--- config.mk ---
export PLATFORM = ihp-sg13g2
export DESIGN_NAME = seq_signed_multiplier
export DESIGN_NICKNAME = d
export VERILOG_FILES = /design/src/rtl/seq_signed_multiplier.sv
export SDC_FILE = /design/constraint.sdc
export NUM_CORES = 1
export LEC_CHECK = 0
export ABC_AREA = 1
export BUFFER_PORTS_ARGS = -buffer_cell sg13g2_buf_2
export CAP_MARGIN = 40
export CORE_MARGIN = 22
export CORE_UTILIZATION = 56
export DETAILED_ROUTE_END_ITERATION = 10
export PLACE_DENSITY = 0.84
export SETUP_SLACK_MARGIN = 0.5
export SLEW_MARGIN = 20
export SYNTH_ARGS = -nofsm -noshare
export SYNTH_HDL_FRONTEND = slang
export SYNTH_SLANG_ARGS = --single-unit
--- constraint.sdc ---
create_clock -name clk -period 4.3 [get_ports clk]
set_input_delay 0.43 -clock clk [delete_from_list [all_inputs] [get_ports clk]]
set_output_delay 0.43 -clock clk [all_outputs]
set_load 0.01 [all_outputs]
--- src/rtl/seq_signed_multiplier.sv ---
// Iterative signed multiplier: magnitudes are multiplied by radix-2 shift-add over WIDTH
// cycles and the sign is reapplied. Define SEQ_MULT_ACC_EN for multiply-accumulate mode.
module seq_signed_multiplier #(
  parameter int WIDTH = 16
) (
  input  logic                      clk,
  input  logic                      rst_n,
  input  logic                      in_valid,
  output logic                      in_ready,
  input  logic signed [WIDTH-1:0]   a,
  input  logic signed [WIDTH-1:0]   b,
`ifdef SEQ_MULT_ACC_EN
  input  logic                      acc_clr,
`endif
  output logic                      out_valid,
  input  logic                      out_ready,
  output logic signed [2*WIDTH-1:0] r,
  output logic                      busy
);

  localparam int PW = 2 * WIDTH;
  localparam int CW = (WIDTH > 2) ? $clog2(WIDTH) : 1;

  typedef enum logic [1:0] {IDLE, RUN, DONE} state_t;

  state_t          state, state_nxt;
  logic [WIDTH-1:0] a_mag, b_mag;
  logic            sign;
  logic [PW-1:0]   p, p_nxt, addend, prod;
  logic [CW-1:0]   cnt;
  logic            last;

  // |x| as an unsigned value; the most negative operand maps to 2^(WIDTH-1) exactly.
  function automatic logic [WIDTH-1:0] mag(input logic signed [WIDTH-1:0] x);
    logic [WIDTH-1:0] u;
    u = x;
    return x[WIDTH-1] ? (~u + WIDTH'(1)) : u;
  endfunction

  function automatic logic [PW-1:0] apply_sign(input logic [PW-1:0] x, input logic s);
    return s ? (~x + PW'(1)) : x;
  endfunction

  assign last   = (cnt == CW'(WIDTH - 1));
  assign addend = b_mag[cnt] ? ({{WIDTH{1'b0}}, a_mag} << cnt) : '0;
  assign p_nxt  = p + addend;
  assign prod   = apply_sign(p_nxt, sign);

`ifdef SEQ_MULT_ACC_EN
  logic          acc_clr_q;
  logic [PW-1:0] acc, acc_nxt;
  assign acc_nxt = (acc_clr_q ? '0 : acc) + prod;
`endif

  always_ff @(posedge clk) begin
    if (!rst_n) state <= IDLE;
    else        state <= state_nxt;
  end

  always_comb begin
    state_nxt = state;
    in_ready  = 1'b0;
    out_valid = 1'b0;
    busy      = 1'b0;
    case (state)
      IDLE: begin
        in_ready = 1'b1;
        if (in_valid) state_nxt = RUN;
      end
      RUN: begin
        busy = 1'b1;
        if (last) state_nxt = DONE;
      end
      DONE: begin
        busy      = 1'b1;
        out_valid = 1'b1;
        if (out_ready) state_nxt = IDLE;
      end
      default: state_nxt = IDLE;
    endcase
  end

  always_ff @(posedge clk) begin
    if (!rst_n) begin
      a_mag <= '0;
      b_mag <= '0;
      sign  <= 1'b0;
      p     <= '0;
      cnt   <= '0;
      r     <= '0;
`ifdef SEQ_MULT_ACC_EN
      acc_clr_q <= 1'b0;
      acc       <= '0;
`endif
    end else begin
      case (state)
        IDLE: begin
          if (in_valid && in_ready) begin
            a_mag <= mag(a);
            b_mag <= mag(b);
            sign  <= a[WIDTH-1] ^ b[WIDTH-1];
            p     <= '0;
            cnt   <= '0;
`ifdef SEQ_MULT_ACC_EN
            acc_clr_q <= acc_clr;
`endif
          end
        end
        RUN: begin
          p   <= p_nxt;
          cnt <= cnt + CW'(1);
          // Final iteration: the result is registered on the RUN->DONE edge.
          if (last) begin
`ifdef SEQ_MULT_ACC_EN
            acc <= acc_nxt;
            r   <= acc_nxt;
`else
            r   <= prod;
`endif
          end
        end
        default: ;
      endcase
    end
  end

endmodule

--- ihp-sg13g2_excerpts/config.mk ---
# Excerpt of ihp-sg13g2/config.mk
# A value set with ?= is a default, which the design's own settings replace.
export DONT_USE_CELLS += \
sg13g2_lgcp_1 \
sg13g2_sighold \
sg13g2_slgcp_1 \
sg13g2_dfrbp_2
export IO_PLACER_V ?= Metal2
export IO_PLACER_H ?= Metal3
export CORE_MARGIN ?= 17.5
export PLACE_DENSITY ?= 0.65
export MIN_ROUTING_LAYER    ?= Metal2
export MAX_ROUTING_LAYER    ?= Metal5
--- ihp-sg13g2_excerpts/tech.lef ---
# Excerpt of ihp-sg13g2/lef/sg13g2_tech.lef
LAYER Metal1
  TYPE ROUTING ;
  DIRECTION HORIZONTAL ;
  PITCH 0.42 ;
  WIDTH 0.16 ;
END Metal1
LAYER Metal2
  TYPE ROUTING ;
  DIRECTION VERTICAL ;
  PITCH 0.48 ;
  WIDTH 0.20 ;
END Metal2
LAYER Metal3
  TYPE ROUTING ;
  DIRECTION HORIZONTAL ;
  PITCH 0.42 ;
  WIDTH 0.20 ;
END Metal3
LAYER Metal4
  TYPE ROUTING ;
  DIRECTION VERTICAL ;
  PITCH 0.48 ;
  WIDTH 0.20 ;
END Metal4
LAYER Metal5
  TYPE ROUTING ;
  DIRECTION HORIZONTAL ;
  PITCH 0.42 ;
  WIDTH 0.20 ;
END Metal5
# Excerpt of ihp-sg13g2/lef/sg13g2_stdcell.lef
SITE CoreSite
  CLASS CORE ;
  SIZE 0.48 BY 3.78 ;
END CoreSite
--- ihp-sg13g2_excerpts/setRC.tcl ---
# Excerpt of ihp-sg13g2/setRC.tcl
# kohm/um and pF/um, for estimates until the routed wires are extracted.
set_layer_rc -layer Metal2 -resistance 2.53519E-03 -capacitance 1.69121E-04
set_layer_rc -layer Metal3 -resistance 1.54329E-03 -capacitance 1.82832E-04
set_layer_rc -layer Metal4 -resistance 6.31424E-04 -capacitance 1.66454E-04
set_layer_rc -layer Metal5 -resistance 6.84051E-04 -capacitance 8.57431E-05
set_wire_rc -signal -resistance 2.07259E-03 -capacitance 1.73072E-04
set_wire_rc -clock -resistance 2.48603E-03 -capacitance 1.44812E-04
--- ihp-sg13g2_excerpts/cells.lib ---
/* Parts of the Liberty data used for synthesis and timing (excerpt, values as in the source).
   Cells: for some kinds of gate, the type with the most instances after synthesis of the first run.
   Some cells of the worst setup path after synthesis of the first run are included. Delay tables
   are given for some arcs of that path. The other tables are samples, cut to their first index
   points. Everything else is left out. */
/* ihp-sg13g2/lib/sg13g2_stdcell_typ_1p20V_25C.lib */
library (sg13g2_stdcell_typ_1p20V_25C) {
  delay_model : table_lookup;
  capacitive_load_unit (1,pf);
  leakage_power_unit : "1pW";
  time_unit : "1ns";
  voltage_unit : "1V";
  nom_temperature : 25;
  nom_voltage : 1.2;
  operating_conditions (sg13g2_stdcell_typ_1p20V_25C) {
    process : 1;
    temperature : 25;
    voltage : 1.2;
  }
  power_lut_template (POWER_7x7ds1) {
    variable_1 : input_transition_time;
    variable_2 : total_output_net_capacitance;
  }
  lu_table_template (TIMING_DELAY_7x7ds1) {
    variable_1 : input_net_transition;
    variable_2 : total_output_net_capacitance;
  }
  cell (sg13g2_a21oi_1) {
    area : 9.072;
    cell_leakage_power : 114.477;
    pin (Y) {
      direction : "output";
      function : "!((A1*A2)+B1)";
      internal_power () {
        related_pin : "B1";
        rise_power (POWER_7x7ds1) {
          index_1 ("0.0186, 0.0966, 0.174");
          index_2 ("0.001, 0.0234, 0.039");
          values ( \
            "0.00220478, 0.00264468, 0.0026041", \
            "0.00214634, 0.00240001, 0.00244723", \
            "0.00229774, 0.00232475, 0.00238325" \
          );
        }
      }
    }
    pin (A1) {
      direction : "input";
      capacitance : 0.00301392;
    }
    pin (A2) {
      direction : "input";
      capacitance : 0.00304949;
    }
    pin (B1) {
      direction : "input";
      capacitance : 0.00287829;
    }
  }
  cell (sg13g2_nand2_1) {
    area : 7.2576;
    cell_leakage_power : 81.2456;
    pin (Y) {
      direction : "output";
      function : "!(A*B)";
      internal_power () {
        related_pin : "B";
        rise_power (POWER_7x7ds1) {
          index_1 ("0.0186, 0.0966");
          index_2 ("0.001, 0.0234");
          values ( \
            "0.00191815, 0.00206323", \
            "0.00176814, 0.00192937" \
          );
        }
      }
    }
    pin (A) {
      direction : "input";
      capacitance : 0.00288593;
    }
    pin (B) {
      direction : "input";
      capacitance : 0.00297812;
    }
  }
  cell (sg13g2_nand4_1) {
    area : 10.8864;
    pin (Y) {
      direction : "output";
      function : "!(A*B*C*D)";
      timing () {
        related_pin : "A";
        timing_sense : negative_unate;
        timing_type : combinational;
        cell_fall (TIMING_DELAY_7x7ds1) {
          index_1 ("0.0186, 0.0966, 0.174, 0.3294, 0.6408, 1.263, 2.5074");
          index_2 ("0.001, 0.0234, 0.039, 0.0648, 0.108, 0.18, 0.3");
          values ( \
            "0.0571422, 0.23621, 0.358715, 0.560983, 0.899797, 1.46363, 2.40448", \
            "0.0832838, 0.269501, 0.392465, 0.595222, 0.934148, 1.49842, 2.43911", \
            "0.101703, 0.302745, 0.426483, 0.629321, 0.968394, 1.53301, 2.47339", \
            "0.128065, 0.362824, 0.492718, 0.69756, 1.03638, 1.60097, 2.54196", \
            "0.166688, 0.458366, 0.607765, 0.829731, 1.17673, 1.74079, 2.68016", \
            "0.222943, 0.598115, 0.783269, 1.04512, 1.43144, 2.02012, 2.9652", \
            "0.306275, 0.798252, 1.03454, 1.36326, 1.83016, 2.50546, 3.51282" \
          );
        }
      }
    }
    pin (A) {
      direction : "input";
      capacitance : 0.00287103;
    }
    pin (B) {
      direction : "input";
      capacitance : 0.00301034;
    }
    pin (C) {
      direction : "input";
      capacitance : 0.00302907;
    }
    pin (D) {
      direction : "input";
      capacitance : 0.00299934;
    }
  }
  cell (sg13g2_nor3_2) {
    area : 16.3296;
    pin (Y) {
      direction : "output";
      function : "!(A+B+C)";
      timing () {
        related_pin : "C";
        timing_sense : negative_unate;
        timing_type : combinational;
        cell_rise (TIMING_DELAY_7x7ds1) {
          index_1 ("0.0186, 0.0966, 0.174, 0.3294, 0.6408, 1.263, 2.5074");
          index_2 ("0.001, 0.0468, 0.078, 0.1296, 0.216, 0.36, 0.6");
          values ( \
            "0.0462979, 0.253526, 0.390759, 0.617562, 0.997037, 1.62928, 2.68308", \
            "0.0695274, 0.282839, 0.420789, 0.648393, 1.02916, 1.66096, 2.71514", \
            "0.0837911, 0.313448, 0.451341, 0.678827, 1.05892, 1.69223, 2.74592", \
            "0.103388, 0.372808, 0.514885, 0.74282, 1.1224, 1.75539, 2.80949", \
            "0.131708, 0.469908, 0.631673, 0.872589, 1.25616, 1.88833, 2.94145", \
            "0.171893, 0.606864, 0.806901, 1.08925, 1.50625, 2.1514, 3.20189", \
            "0.229713, 0.794729, 1.05377, 1.40776, 1.91268, 2.63493, 3.73142" \
          );
        }
      }
    }
    pin (A) {
      direction : "input";
      capacitance : 0.00575969;
    }
    pin (B) {
      direction : "input";
      capacitance : 0.0057518;
    }
    pin (C) {
      direction : "input";
      capacitance : 0.00557185;
    }
  }
  cell (sg13g2_o21ai_1) {
    area : 9.072;
    cell_leakage_power : 126.64;
    pin (Y) {
      direction : "output";
      function : "!((A1+A2)*B1)";
      timing () {
        related_pin : "A1";
        timing_sense : negative_unate;
        timing_type : combinational;
        cell_rise (TIMING_DELAY_7x7ds1) {
          index_1 ("0.0186, 0.0966, 0.174, 0.3294, 0.6408, 1.263, 2.5074");
          index_2 ("0.001, 0.0234, 0.039, 0.0648, 0.108, 0.18, 0.3");
          values ( \
            "0.0668415, 0.223627, 0.330984, 0.508018, 0.804765, 1.29807, 2.12143", \
            "0.0953483, 0.256032, 0.363672, 0.540956, 0.837477, 1.33134, 2.15476", \
            "0.113884, 0.283765, 0.391799, 0.569293, 0.86581, 1.36012, 2.18272", \
            "0.14018, 0.334521, 0.447091, 0.626565, 0.923634, 1.41808, 2.24234", \
            "0.177062, 0.419033, 0.545726, 0.737104, 1.04045, 1.5361, 2.35958", \
            "0.230108, 0.545586, 0.69841, 0.92049, 1.25197, 1.76604, 2.59242", \
            "0.311662, 0.729801, 0.929623, 1.20332, 1.59581, 2.17108, 3.04503" \
          );
        }
      }
    }
    pin (A1) {
      direction : "input";
      capacitance : 0.00337155;
    }
    pin (A2) {
      direction : "input";
      capacitance : 0.0033406;
    }
    pin (B1) {
      direction : "input";
      capacitance : 0.00320963;
    }
  }
}
# Word-level counts from Yosys, hierarchy flattened
# Index checks and enable logic that the tools add are counted.
[op_classes] order_cmp=1 reduce_logical=8 n_shift=1 n_eq_ne=7 bitwise=4 mux=17 n_addsub=5
[op_table] op="$mux W32" count=3
[op_table] op="$pmux W32 S2" count=1
[op_table] op="$add A16 B1 Y16 const B" count=2
[op_table] op="$add A32 B1 Y32 const B" count=1
[op_table] op="$add A32 B32 Y32" count=1
[op_table] op="$mux W16" count=2
[op_table] op="$not A16 Y16" count=2
[op_table] op="$not A32 Y32" count=1
[op_table] op="$shl A16 B4 Y32" count=1
[op_table] op="$ne A2 B2 Y1 const B" count=4
[op_table] op="$pmux W4 S2" count=1
[op_table] op="$mux W2" count=3
[op_table] op="$pmux W2 S3" count=1
[op_table] op="$reduce_and A2 Y1" count=3
[op_table] op="$lt A4 B5 Y1 const B" count=1
[op_table] op="$add A4 B1 Y4 const B" count=1
[op_table] op="$bmux W1 S4" count=1
[op_table] op="$eq A4 B4 Y1 const B" count=1
[op_table] op="$mux W1" count=4
[op_table] op="$mux W4" count=1
[op_table] op="$reduce_and A3 Y1" count=1
[op_table] op="$eq A2 B1 Y1 const B" count=1
[op_table] op="$eq A2 B2 Y1 const B" count=1
[op_table] op="$logic_not A2 Y1" count=1
[op_table] op="other kinds (4)" count=4
[totals] regBits=103 word_cells=50

# Logic depth before layout (Yosys ltp)
# Gate-level depths: netlist of the first run.
[depth] ltp_word=7 mapped_depth=46 ltp_nobuf=45

# Worst setup path after synthesis of the first run
# Ideal clock, no wire load.
[synth_path] path_kind="register to register" start="register cnt[0]" end="register r[31]" arrival_time_ps=3453 setup_slack_ps=729 period_less_slack_ps=3571 n_path_buf=1 path_stages_with_launch=39 required_time_ps=4182 cell_sequence="dfrbpq_1 buf_16 nor2_2 inv_4 o21ai_1 nor2_2 nor2_2 nand4_1 o21ai_1 nand2_2 nand2_1 xor2_1 inv_1 nand2_1 nand2_2 nor2_2 nand2_1 nor2_1 [... 3 more ...] nand2_2 nand2_2 nor2b_2 nand3_1 nor3_2 nand3_1 nand2_2 nand3_1 nor3_2 nand3_1 nor3_2 nand2_2 nor2b_2 nand3_1 nand3_1 nand2_1 nor2b_1 nor2b_2"
[synth_via] elab_chain_len=7 elab_cells_between_ends=10
[synth_lines] element="from (decl)" line_no="30" text="logic [CW-1:0] cnt;"
[synth_lines] element="from (signal assigned)" line_no="111" text="cnt <= cnt + CW'(1);"
[synth_lines] element="$bmux W1 S4" line_no="45" text="assign addend = b_mag[cnt] ? ({{WIDTH{1'b0}}, a_mag} << cnt) : '0;"
[synth_lines] element="$mux W1 (not written as such)" line_no="45"
[synth_lines] element="$mux W32" line_no="45"
[synth_lines] element="$add A32 B32 Y32" line_no="46" text="assign p_nxt = p + addend;"
[synth_lines] element="$not A32 Y32" line_no="41" text="return s ? (~x + PW'(1)) : x;"
[synth_lines] element="$add A32 B1 Y32" line_no="41"
[synth_lines] element="$mux W32" line_no="41"
[synth_lines] element="to (signal assigned)" line_no="118" text="r <= prod;"
[synth_lines] element="to (decl)" line_no="17" text="output logic signed [2*WIDTH-1:0] r,"
# Parallel ways exist; a longest one is shown, timed or not. The select of a mux whose other input is x is not followed.
# A chain may end at the register's enable or synchronous reset.

# Worst setup path after layout of the first run
[layout_path] start="register cnt[0]" end="register r[15]"
# Same word-level chain as after synthesis.

# The excerpt's cells in the synthesized netlist of the first run
[synth_cell_usage] cell="nand2_1" count=248 area_um2=1799.9
[synth_cell_usage] cell="a21oi_1" count=140 area_um2=1270.1
[synth_cell_usage] cell="o21ai_1" count=113 area_um2=1025.1
[synth_cell_usage] cell="nor3_2" count=3 area_um2=49.0
[synth_cell_usage] cell="nand4_1" count=1 area_um2=10.9
[synth_cell_usage] cell="types not in the excerpt (28)" count=580 area_um2=9436.5
[synth_cell_usage] cell="all cells" count=1085 area_um2=13591.5

# Cell delays on the worst setup path before layout of the first run
# Ideal clock, no wire load.
[synth_path_start] path_kind="register to register" launch_clk_at_ns=0.0000
[synth_path_arcs] cell="dfrbpq_1" pins="CLK -> Q" edges="rise -> fall" in_slew_ns=0.0000 output_load_pF=0.0168 arc_delay_ns=0.1839 t_out_ns=0.1839
[synth_path_arcs] cell="buf_16" pins="A -> X" edges="fall -> fall" in_slew_ns=0.0597 output_load_pF=0.0375 arc_delay_ns=0.0892 t_out_ns=0.2731
[synth_path_arcs] cell="nor2_2" pins="A -> Y" edges="fall -> rise" in_slew_ns=0.0243 output_load_pF=0.0206 arc_delay_ns=0.1000 t_out_ns=0.3730
[synth_path_arcs] cell="inv_4" pins="A -> Y" edges="rise -> fall" in_slew_ns=0.1050 output_load_pF=0.0143 arc_delay_ns=0.0456 t_out_ns=0.4186
[synth_path_arcs] cell="o21ai_1" pins="A2 -> Y" edges="fall -> rise" in_slew_ns=0.0313 output_load_pF=0.0058 arc_delay_ns=0.0970 t_out_ns=0.5156
[synth_path_arcs] cell="nor2_2" pins="A -> Y" edges="rise -> fall" in_slew_ns=0.0944 output_load_pF=0.0144 arc_delay_ns=0.0736 t_out_ns=0.5892
[synth_path_arcs] cell="nor2_2" pins="B -> Y" edges="fall -> rise" in_slew_ns=0.0479 output_load_pF=0.0029 arc_delay_ns=0.0450 t_out_ns=0.6342
[synth_path_arcs] cell="nand4_1" pins="A -> Y" edges="rise -> fall" in_slew_ns=0.0359 output_load_pF=0.0089 arc_delay_ns=0.1264 t_out_ns=0.7606
[synth_path_arcs] cell="o21ai_1" pins="A1 -> Y" edges="fall -> rise" in_slew_ns=0.1386 output_load_pF=0.0109 arc_delay_ns=0.1786 t_out_ns=0.9393
[synth_path_arcs] cell="nand2_2" pins="A -> Y" edges="rise -> fall" in_slew_ns=0.1499 output_load_pF=0.0057 arc_delay_ns=0.0709 t_out_ns=1.0102
[synth_path_arcs] cell="nand2_1" pins="A -> Y" edges="fall -> rise" in_slew_ns=0.0517 output_load_pF=0.0052 arc_delay_ns=0.0454 t_out_ns=1.0556
[synth_path_arcs] cell="xor2_1" pins="B -> X" edges="rise -> rise" in_slew_ns=0.0502 output_load_pF=0.0086 arc_delay_ns=0.1313 t_out_ns=1.1868
[synth_path_arcs] cell="[... 15 more ...]"
[synth_path_arcs] cell="nand2_2" pins="A -> Y" edges="fall -> rise" in_slew_ns=0.1062 output_load_pF=0.0111 arc_delay_ns=0.0606 t_out_ns=2.4462
[synth_path_arcs] cell="nand3_1" pins="A -> Y" edges="rise -> fall" in_slew_ns=0.0486 output_load_pF=0.0133 arc_delay_ns=0.1311 t_out_ns=2.5773
[synth_path_arcs] cell="nor3_2" pins="C -> Y" edges="fall -> rise" in_slew_ns=0.1343 output_load_pF=0.0110 arc_delay_ns=0.1246 t_out_ns=2.7019
[synth_path_arcs] cell="nand3_1" pins="A -> Y" edges="rise -> fall" in_slew_ns=0.1195 output_load_pF=0.0133 arc_delay_ns=0.1585 t_out_ns=2.8603
[synth_path_arcs] cell="nor3_2" pins="C -> Y" edges="fall -> rise" in_slew_ns=0.1429 output_load_pF=0.0109 arc_delay_ns=0.1263 t_out_ns=2.9866
[synth_path_arcs] cell="nand2_2" pins="A -> Y" edges="rise -> fall" in_slew_ns=0.1204 output_load_pF=0.0106 arc_delay_ns=0.0792 t_out_ns=3.0658
[synth_path_arcs] cell="nor2b_2" pins="A -> Y" edges="fall -> rise" in_slew_ns=0.0603 output_load_pF=0.0110 arc_delay_ns=0.0732 t_out_ns=3.1390
[synth_path_arcs] cell="nand3_1" pins="A -> Y" edges="rise -> fall" in_slew_ns=0.0697 output_load_pF=0.0086 arc_delay_ns=0.1094 t_out_ns=3.2484
[synth_path_arcs] cell="nand3_1" pins="A -> Y" edges="fall -> rise" in_slew_ns=0.1008 output_load_pF=0.0029 arc_delay_ns=0.0572 t_out_ns=3.3056
[synth_path_arcs] cell="nand2_1" pins="A -> Y" edges="rise -> fall" in_slew_ns=0.0429 output_load_pF=0.0028 arc_delay_ns=0.0455 t_out_ns=3.3511
[synth_path_arcs] cell="nor2b_1" pins="A -> Y" edges="fall -> rise" in_slew_ns=0.0335 output_load_pF=0.0058 arc_delay_ns=0.0688 t_out_ns=3.4199
[synth_path_arcs] cell="nor2b_2" pins="A -> Y" edges="rise -> fall" in_slew_ns=0.0690 output_load_pF=0.0014 arc_delay_ns=0.0332 t_out_ns=3.4531
[synth_capture] arrival_time_ns=3.4531 required_time_ns=4.1819 setup_slack_ns=0.7288

==> qor.yml, run 1 <==
run_status:
  status: "finished, violations left"
  violations: "fanout limit"
clock_network:
  htreeDepth: 4
  cts_max_path_buffers: 2
  cts_sinks: 103
  cts_tree: "done"
  insertion_delay_ps: 320
  clockRootBuffer: "buf_8"
  path_clk_slew_ps: 30
  cts_buffers: 17
  cts.hold.buffers_added: 0
layout:
  antennaDiodeCount: 0
  seqCellArea_sq_um: 5049
  area_growth_pct: 22.20
  multi_input_area_sq_um: 7648
  drive_gt1_share_pct: 11.19
  final_nets: 1414
  n_fill_cell: 1211
critical_path:
  end_kind: "register"
  cp_top_family: "buffers and inverters"
  crit_arrival_ps: 4200
  critPathMaxStageDelay_ps: 230
  critPathRequiredTime_ps: 4480
  cp_slowest_cell: "dfrbpq_2"
  r2r_setup_slack_ps: 270
  critPathBufInv: 23
  path_class: "register to register"
  path_common_cell: "buf_1"
  crit_fanout: 7
  critPathLaunchType: "register"
routing:
  first_pass_iters: 5
  wl_per_cell_um: 21.02
  dr_wl_metal3_um: 12360
  vias_per_cell: 5.619
  ant_nets: 0
  wl_metal2_um: 15060
  totalWireLength_um: 29110
  via_count: 7783
  drc: 0
  metal4_wirelength_um: 1672
  drtIter0Drc: 480
global_routing:
  grt_max_degree: 17
  antenna_found_initial: 0
  overflow: 0
  grt_first_pass_wirelength_um: 43610
  globalRouteTotalUtil_pct: 9.288
  first_global_vias: 7358
pwr:
  p_leak_nw: 557.3
  switching_share_pct: 19.42
  power_per_cell_area_nw_per_um2: 149.5
  p_sw_uw: 482.2
  vdd_drop_max_v: 0.01310
  p_seq_share_pct: 54.4
  power_frac_comb_pct: 11.1
  internal_power_mw: 2.000
  totalPowerFinal_mw: 2.483
  p_clk_share_pct: 34.5
logic_synthesis:
  synth_top_area_cell: "dfrbpq_1"
  synth_area_sq_um: 13590
  synthesis.instances: 1085
  ys_seq_elements: 103
  synth.top_cells.by_area: "dfrbpq_1 (37%), nand2_1 (13%), a21oi_1 (9.3%)"
  avgSynthCellArea_sq_um: 12.53
  ys.warnings.count: 1
  synth_top_area_share_pct: 37.13
  synthFlopType: "dfrbpq_1"
  ys_seq_area_share_pct: 37.13
  synthDistinctLibCells: 33
sta:
  rsz0062_at_grt: "yes"
  drv_slew: 0
  drv_fanout: 1
  period_needed_ps: 4028
  finalHoldViolations: 0
  fin_ws_ps: 272.0
  fmax_mhz: 248.3
  clock_skew_ps: 18.95
  worst_pin_slew_ps: 606.8
  period_share_pct: 93.67
  slew_headroom_pct: 75.80
  setup_viol: 0
worst_hold_path:
  hold_class: "register to register"
floorplanning:
  rows: 41
  taps: 0
  die_h_um: 199.8
  initial_core_util_pct: 56.39
  die_area_sq_um: 39920
  coreArea_sq_um: 24100
  die_w_um: 199.8
  io_pins: 71
placed_design:
  place_ws_ps: 97.65
  hpwl_um: 21630
  portBuffers: 70
  gp_congestion: 0.5292
flow_run:
  maxCapViolations: 0
-- power by group through the flow --
stage / Combinational (mW) / Clock (mW) / Sequential, mW
2_1_floorplan: 0.182 / 0 / 1.35
3_3_place_gp: 0.236 / 0 / 1.36
3_5_place_dp: 0.242 / 0 / 1.36
4_1_cts: 0.251 / 0.867 / 1.35
5_1_grt: 0.304 / 0.906 / 1.35
6_report: 0.276 / 0.857 / 1.35
-- cell families after synthesis --
| logic type | count (synthesis) | share of synthesized area (%) |
|---|---|---|
| AOI/OAI and AO/OA | 262 | 17.69 |
| muxes | 8 | 1.068 |
| and+or+nand+nor | 486 | 28.51 |
| buffers and inverters | 147 | 7.222 |
| DFF | 103 | 37.13 |
| xor gates and xnor gates | 78 | 8.330 |
| other | 1 | 0.05340 |
-- through the flow --
stage	instance area, sq um	hold slack (ps)	instances	util [%]	TNS [ps]
after floorplan	14330	283.3	1187	-	0
after global placement	15020	293.2	1274	62.31	0
after detailed placement	15020	298.5	1274	62.31	0
after CTS	16120	307.7	1335	66.86	0
after global routing	16610	268.3	1385	68.91	-236.3
final	16610	304.5	1385	68.91	0
-- cells in the mapped netlist (all sizes together) (2+ instances only) --
library cell  number
nand2b            38
nand3             40
a221oi             2
xor2              31
nor3              10
nand2            259
mux2               8
a22oi              5
o21ai            113
and2               2
xnor2             47
nand3b             5
nor2b             18
a21o               2
buf               53
a21oi            140
nor4               4
dfrbpq           103
nor2             108
inv               94
-- cell type report --
cell class,instances,area share [%]
Multi-Input combinational cell,834,46.05
Sequential cell,103,30.40
Timing Repair Buffer,225,11.04
Clock buffer,17,4.512
Tie cell,103,4.501
Inverter,94,3.201
Clock inverter,9,0.2950
-- final timing paths --
kind               start  endpoint  cells past startpoint
setup reg to reg  cnt[0]     r[15]                     44
hold reg to reg    p[20]     p[20]                      2
hold / removal     p[20]     p[20]                      2
setup / recovery  cnt[0]     r[15]                     44
-- tightest hold or removal path, delay by kind of cell (launching register included) --
kind	cells	cell delay [ps]
AO/OA/AOI/OAI	1	50
flip-flops	1	180
AND/OR/NAND/NOR	1	40
-- registers in the layout, indices dropped and copies added, names as in the netlist --
register  cells
p            32
r            32
a_mag        16
b_mag        16
cnt           4
state         2
sign          1
-- layer usage --
metal / vias to the layer above / share of wire (%) / track usage (%)
Metal3: 266 / 42 / 14.74
Metal4: 5 / 5.7 / 0.1353
Metal1: 4079 / - / -
Metal2: 3433 / 52 / 23.25
Metal5: - / 0.072 / 0
-- what timing repair did --
action | CTS | global route
cloned | 0 | 0
pin swaps | 13 | 24
endpoints found under the setup margin | 6 | 10
setup buffers | 35 | 50
gates resized for setup | 13 | 33
-- layout by cell type (no fill, tap or decap) --
cell,count
a21o_1,2
a21oi_1,138
a21oi_2,2
a221oi_1,2
a22oi_1,5
and2_1,2
and3_1,1
buf_1,141
buf_16,16
buf_2,80
buf_4,1
buf_8,4
dfrbpq_1,101
dfrbpq_2,2
inv_1,98
inv_2,2
inv_4,3
mux2_1,8
nand2_1,236
nand2_2,23
nand2b_1,38
nand3_1,40
nand3b_1,5
nand4_1,1
nor2_1,96
nor2_2,12
nor2b_1,13
nor2b_2,5
nor3_1,5
nor3_2,5
nor4_1,4
o21ai_1,113
tiehi,103
xnor2_1,47
xor2_1,31
No activity file was read; power rests on OpenSTA's default activity.
==> run 2, diff against run 1 <==
CORE_UTILIZATION = 61   (was 56)
PLACE_DENSITY = 0.9   (was 0.84)
==> qor.yml, run 2 (synthesis gave the netlist of run 1 again) <==
run_status:
  status: "finished, violations left"
  violations: "fanout limit"
routing:
  metal4_wirelength_um: 1903  # +14%
  vias_per_cell: 5.781  # +2.9%
  dr_wl_metal3_um: 12170  # -1.5%
  ant_nets: 0  # unchanged
  first_pass_iters: 5  # unchanged
  drc: 0  # unchanged
  via_count: 7931  # +1.9%
  wl_per_cell_um: 21.06  # +0.19%
  wl_metal2_um: 14810  # -1.7%
  highest_layer: "Metal5"
  totalWireLength_um: 28890  # -0.75%
  drtIter0Drc: 463  # -3.5%
layout:
  largestRegisters: "p x32, r x32"
  layout_commonest_cell: "nand2_1"
  n_fill_cell: 1014  # -16%
  antennaDiodeCount: 0  # unchanged
  final_nets: 1401  # -0.92%
  final_cell_mix: "nand2_1 (229), a21oi_1 (136), buf_1 (131)"
  design_area_sq_um: 16510  # -0.57%
  drive_gt1_share_pct: 11.52  # +0.32 points
  area_growth_pct: 21.51
critical_path:
  timing.rr.end: "r[17]"
  path_class: "register to register"
  crit_fanout: 4  # -3
  critPathCapture: "r[17]"
  path_common_cell: "buf_1"
  critPathRequiredTime_ps: 4450  # -30 ps
  startpoint: "cnt[0]"
  critPathLaunchType: "register"
  cp_slowest_cell: "o21ai_1"
  critPathMaxStageDelay_ps: 210  # -20 ps
  end_kind: "register"
  r2r_start: "cnt[0]"
  reg2reg_depth: 48  # +9.1%
  r2r_setup_slack_ps: 20  # -250 ps
  crit_arrival_ps: 4430  # +230 ps
placed_design:
  portBuffers: 70  # unchanged
  hpwl_um: 21080  # -2.5%
  gp_congestion: 0.5453  # +3.0%
  place_ws_ps: 21.09  # -76.56 ps
  placed_cell_area_sq_um: 15030  # about the same
sta:
  setup_viol: 0  # unchanged
  slew_headroom_pct: 73.32  # -2.5 points
  fin_setup_tns_ps: 0  # unchanged
  drv_fanout: 1  # unchanged
  period_needed_ps: 4282  # +254.2 ps
  drv_slew: 0  # unchanged
  finalHoldViolations: 0  # unchanged
  period_share_pct: 99.58  # +5.9 points
  worst_pin_slew_ps: 669.0  # +62.21 ps
  fmax_mhz: 233.5  # -5.9%
  fin_ws_ps: 17.87  # -254.2 ps
  rsz0062_at_grt: "yes"
  clock_skew_ps: 12.62  # -6.336 ps
clock_network:
  cts_max_path_buffers: 2  # unchanged
  path_clk_slew_ps: 30  # about the same
  cts_tree: "done"
  htreeDepth: 4  # unchanged
  clockRootBuffer: "buf_8"
  cts_buffers: 17  # unchanged
  cts_sinks: 103  # unchanged
  cts.hold.buffers_added: 0  # unchanged
  insertion_delay_ps: 300  # -20 ps
floorplanning:
  die_h_um: 193.3  # -3.3%
  rows: 39  # -4.9%
  initial_core_util_pct: 61.96  # +5.6 points
  die_area_sq_um: 37350  # -6.4%
  die_w_um: 193.3  # -3.3%
  io_pins: 71  # unchanged
  coreArea_sq_um: 21940  # -9.0%
  taps: 0  # unchanged
pwr:
  p_leak_nw: 435.9  # -22%
  power_per_cell_area_nw_per_um2: 150.7  # +0.85%
  totalPowerFinal_mw: 2.490  # +0.28%
  vdd_drop_max_v: 0.006398  # -51%
global_routing:
  first_global_vias: 7400  # +0.57%
  globalRouteTotalUtil_pct: 10.20  # +0.91 points
  grt_first_pass_wirelength_um: 44760  # +2.6%
  overflow: 0  # unchanged
  grt_max_degree: 17  # unchanged
  antenna_found_initial: 0  # unchanged
flow_run:
  maxCapViolations: 0  # unchanged
worst_hold_path:
  hold_class: "register to register"
-- run 2: metal layers --
layer   vias up  GRT usage [%]
Metal5        -              0
Metal4        2         0.1708
Metal3      347          15.57
Metal2     3536          26.32
Metal1     4046              -
-- run 2: through the flow --
stage               hold WS (ps)  cells  utilization (%)
floorplan                  283.3   1187                -
global route               314.5   1372            75.29
finish                     303.5   1372            75.29
CTS                        305.5   1347            73.99
global placement           292.9   1275            68.49
detailed placement         296.1   1275            68.49
-- run 2: worst min path at each step --
| stage | startpoint | end | slack (ps) | cells past startpoint |
|---|---|---|---|---|
| 2_1_floorplan | p[10] | p[10] | 280 | 2 |
| 3_3_place_gp | p[16] | p[16] | 290 | 2 |
| 3_5_place_dp | p[16] | p[16] | 300 | 2 |
| 4_1_cts | p[16] | p[16] | 310 | 2 |
| 5_1_grt | out_ready | state[1] | 310 | 3 |
| 6_report | p[30] | p[30] | 300 | 2 |
-- run 2: worst max-delay path: cells and delay by family (launching register included) --
kind | cells | cell delay (ps)
and+or+nand+nor | 19 | 1660
buffers and inverters | 24 | 1610
AOI/OAI and AO/OA | 3 | 420
xor gates and xnor gates | 2 | 260
DFF | 1 | 200
-- run 2: power breakdown --
group	internal (mW)	total (mW)	switching, mW
Combinational	0.108	0.287	0.179
Sequential	1.33	1.35	0.0154
Clock	0.563	0.855	0.291
-- run 2: final cells by class --
cell class	instances	area (sq um)	share of cell area, %
Clock buffer	17	749.3	4.537
Clock inverter	9	48.99	0.2966
Inverter	94	526.2	3.186
Multi-Input combinational cell	834	7677	46.48
Sequential cell	103	5049	30.58
Tie cell	103	747.5	4.526
Timing Repair Buffer	212	1716	10.39
-- run 2: repair_timing --
item | in CTS | in global routing
pin swaps | 21 | 26
gates resized for setup | 15 | 28
endpoints found under the setup margin | 7 | 12
setup buffers | 46 | 25
==> run 3, diff against run 2 <==
HOLD_SLACK_MARGIN = 0.1   (was unset)
PLACE_DENSITY = 0.84   (was 0.9)
==> qor.yml, run 3 (synthesis gave the netlist of run 1 again) <==
sta:
  fmax_mhz: 255.5  # +9.4%
  drv_slew: 0  # unchanged
  period_share_pct: 91.01  # -8.6 points
  setup_viol: 0  # unchanged
  finalHoldViolations: 0  # unchanged
  drv_fanout: 1  # unchanged
  rsz0062_at_grt: "yes"
  period_needed_ps: 3913  # -368.9 ps
  clock_skew_ps: 1.847  # -10.77 ps
  slew_headroom_pct: 81.68  # +8.4 points
  fin_setup_tns_ps: 0  # unchanged
  worst_pin_slew_ps: 459.3  # -209.7 ps
worst_hold_path:
  min_to: "r[1]"
  hold_class: "register to register"
  hold_depth: 2  # unchanged
  min_from: "r[1]"
clock_network:
  insertion_delay_ps: 300  # about the same
  cts_max_path_buffers: 2  # unchanged
  cts_buffers: 17  # unchanged
  htreeDepth: 4  # unchanged
  cts_tree: "done"
  cts_sinks: 103  # unchanged
  cts.hold.buffers_added: 0  # unchanged
  clockRootBuffer: "buf_8"
  path_clk_slew_ps: 30  # about the same
critical_path:
  critPathLaunchType: "register"
  timing.rr.end: "r[31]"
  critPathMaxStageDelay_ps: 240  # +30 ps
  startpoint: "cnt[1]"
  crit_fanout: 8  # +4
  reg2reg_depth: 38  # -21%
  r2r_setup_slack_ps: 390  # +370 ps
  r2r_start: "cnt[1]"
  critPathRequiredTime_ps: 4480  # +30 ps
  cp_top_family: "simple AND/OR/NAND/NOR gates"
  path_class: "register to register"
  end_kind: "register"
  critPathBufInv: 3  # -88%
  crit_arrival_ps: 4100  # -330 ps
  cp_slowest_cell: "dfrbpq_2"
  path_common_cell: "nand2_2"
pwr:
  switching_share_pct: 19.17  # -0.33 points
  internal_power_mw: 1.993  # -0.54%
  vdd_drop_max_v: 0.004792  # -25%
  p_sw_uw: 472.6  # -2.7%
  power_per_cell_area_nw_per_um2: 151.4  # +0.43%
  power_frac_comb_pct: 10.8  # -0.7 points
  p_seq_share_pct: 54.7  # +0.5 points
  p_clk_share_pct: 34.5  # +0.2 points
  p_leak_nw: 436.5  # +0.14%
layout:
  drive_gt1_share_pct: 11.00  # -0.51 points
  antennaDiodeCount: 0  # unchanged
  largestRegisters: "p x32, r x32"
  final_cell_mix: "nand2_1 (232), a21oi_1 (136), o21ai_1 (113)"
  n_fill_cell: 1070  # +5.5%
  layout_commonest_cell: "nand2_1"
  area_growth_pct: 19.84
  postLayoutCoreUtil_pct: 74.25  # -1.0 points
  final_nets: 1374  # -1.9%
floorplanning:
  coreArea_sq_um: 21940  # unchanged
  initial_core_util_pct: 61.96  # unchanged
  io_pins: 71  # unchanged
  die_area_sq_um: 37350  # unchanged
  rows: 39  # unchanged
  die_w_um: 193.3  # unchanged
  die_h_um: 193.3  # unchanged
  taps: 0  # unchanged
global_routing:
  overflow: 0  # unchanged
  grt_first_pass_wirelength_um: 42600  # -4.8%
  antenna_found_initial: 0  # unchanged
  first_global_vias: 7242  # -2.1%
  globalRouteTotalUtil_pct: 9.682  # -0.51 points
  grt_max_degree: 17  # unchanged
placed_design:
  portBuffers: 70  # unchanged
  hpwl_um: 21070  # about the same
  gp_congestion: 0.5223  # -4.2%
run_status:
  status: "finished, violations left"
  violations: "fanout limit"
routing:
  vias_per_cell: 5.623  # -2.7%
  via_count: 7563  # -4.6%
  drc: 0  # unchanged
  wl_per_cell_um: 20.51  # -2.6%
  first_pass_iters: 4  # -1
  totalWireLength_um: 27590  # -4.5%
  drtIter0Drc: 343  # -26%
  ant_nets: 0  # unchanged
flow_run:
  maxCapViolations: 0  # unchanged
run 3: worst min-delay path, stage by stage (launching register included):
cell and delay [ps]:
dfrbpq_1 180, nand2_1 40, a21oi_1 50
run 3: worst max path at each step:
stage	to	slack, ps	cells after the start
floorplan	r[31]	730	38
global placement	r[31]	300	38
detailed placement	r[31]	130	38
CTS	r[31]	510	38
global route	r[31]	30	38
finish	r[31]	390	38
run 3: repair_timing:
| item | 4_1_cts | 5_1_grt |
|---|---|---|
| endpoints found under the setup margin | 7 | 11 |
| gates resized for setup | 5 | 30 |
| pin swaps | 8 | 22 |
| setup buffers | 16 | 26 |
run 3: layout make-up:
| type | count | area, sq um | share of cell area, % |
|---|---|---|---|
| sequential | 103 | 5049 | 31.00 |
| inverter | 94 | 526.2 | 3.230 |
| tie | 103 | 747.5 | 4.589 |
| clock inverter | 9 | 48.99 | 0.3008 |
| timing repair buffer | 185 | 1508 | 9.257 |
| clock buffer | 17 | 749.3 | 4.601 |
| multi-input combinational | 834 | 7659 | 47.02 |
run 3: power by group through the flow:
stage	clock network [mW]	logic [mW]	registers [mW]
4_1_cts	0.863	0.246	1.35
3_5_place_dp	0	0.239	1.36
5_1_grt	0.896	0.295	1.35
6_report	0.852	0.265	1.35
3_3_place_gp	0	0.235	1.36
2_1_floorplan	0	0.182	1.35
run 3: routing by layer:
layer / share of wire [%] / GRT usage, % / routed length [um]
Metal5: 0.19 / 0 / 53
Metal3: 44 / 15.50 / 12110
Metal4: 4.3 / 0.2196 / 1200
Metal2: 52 / 24.00 / 14220
run 3: per-stage QoR:
step                hold slack, ps  total power, mW  cell area [sq um]  cells  setup WS [ps]
floorplan                    283.3            1.535              14330   1187          728.8
global placement             292.4            1.593              15040   1277          297.1
detailed placement           299.6            1.599              15040   1277          128.1
CTS                          309.0            2.457              15970   1319          509.8
global route                 318.9            2.541              16290   1345          33.41
finish                       307.8            2.466              16290   1345          386.7
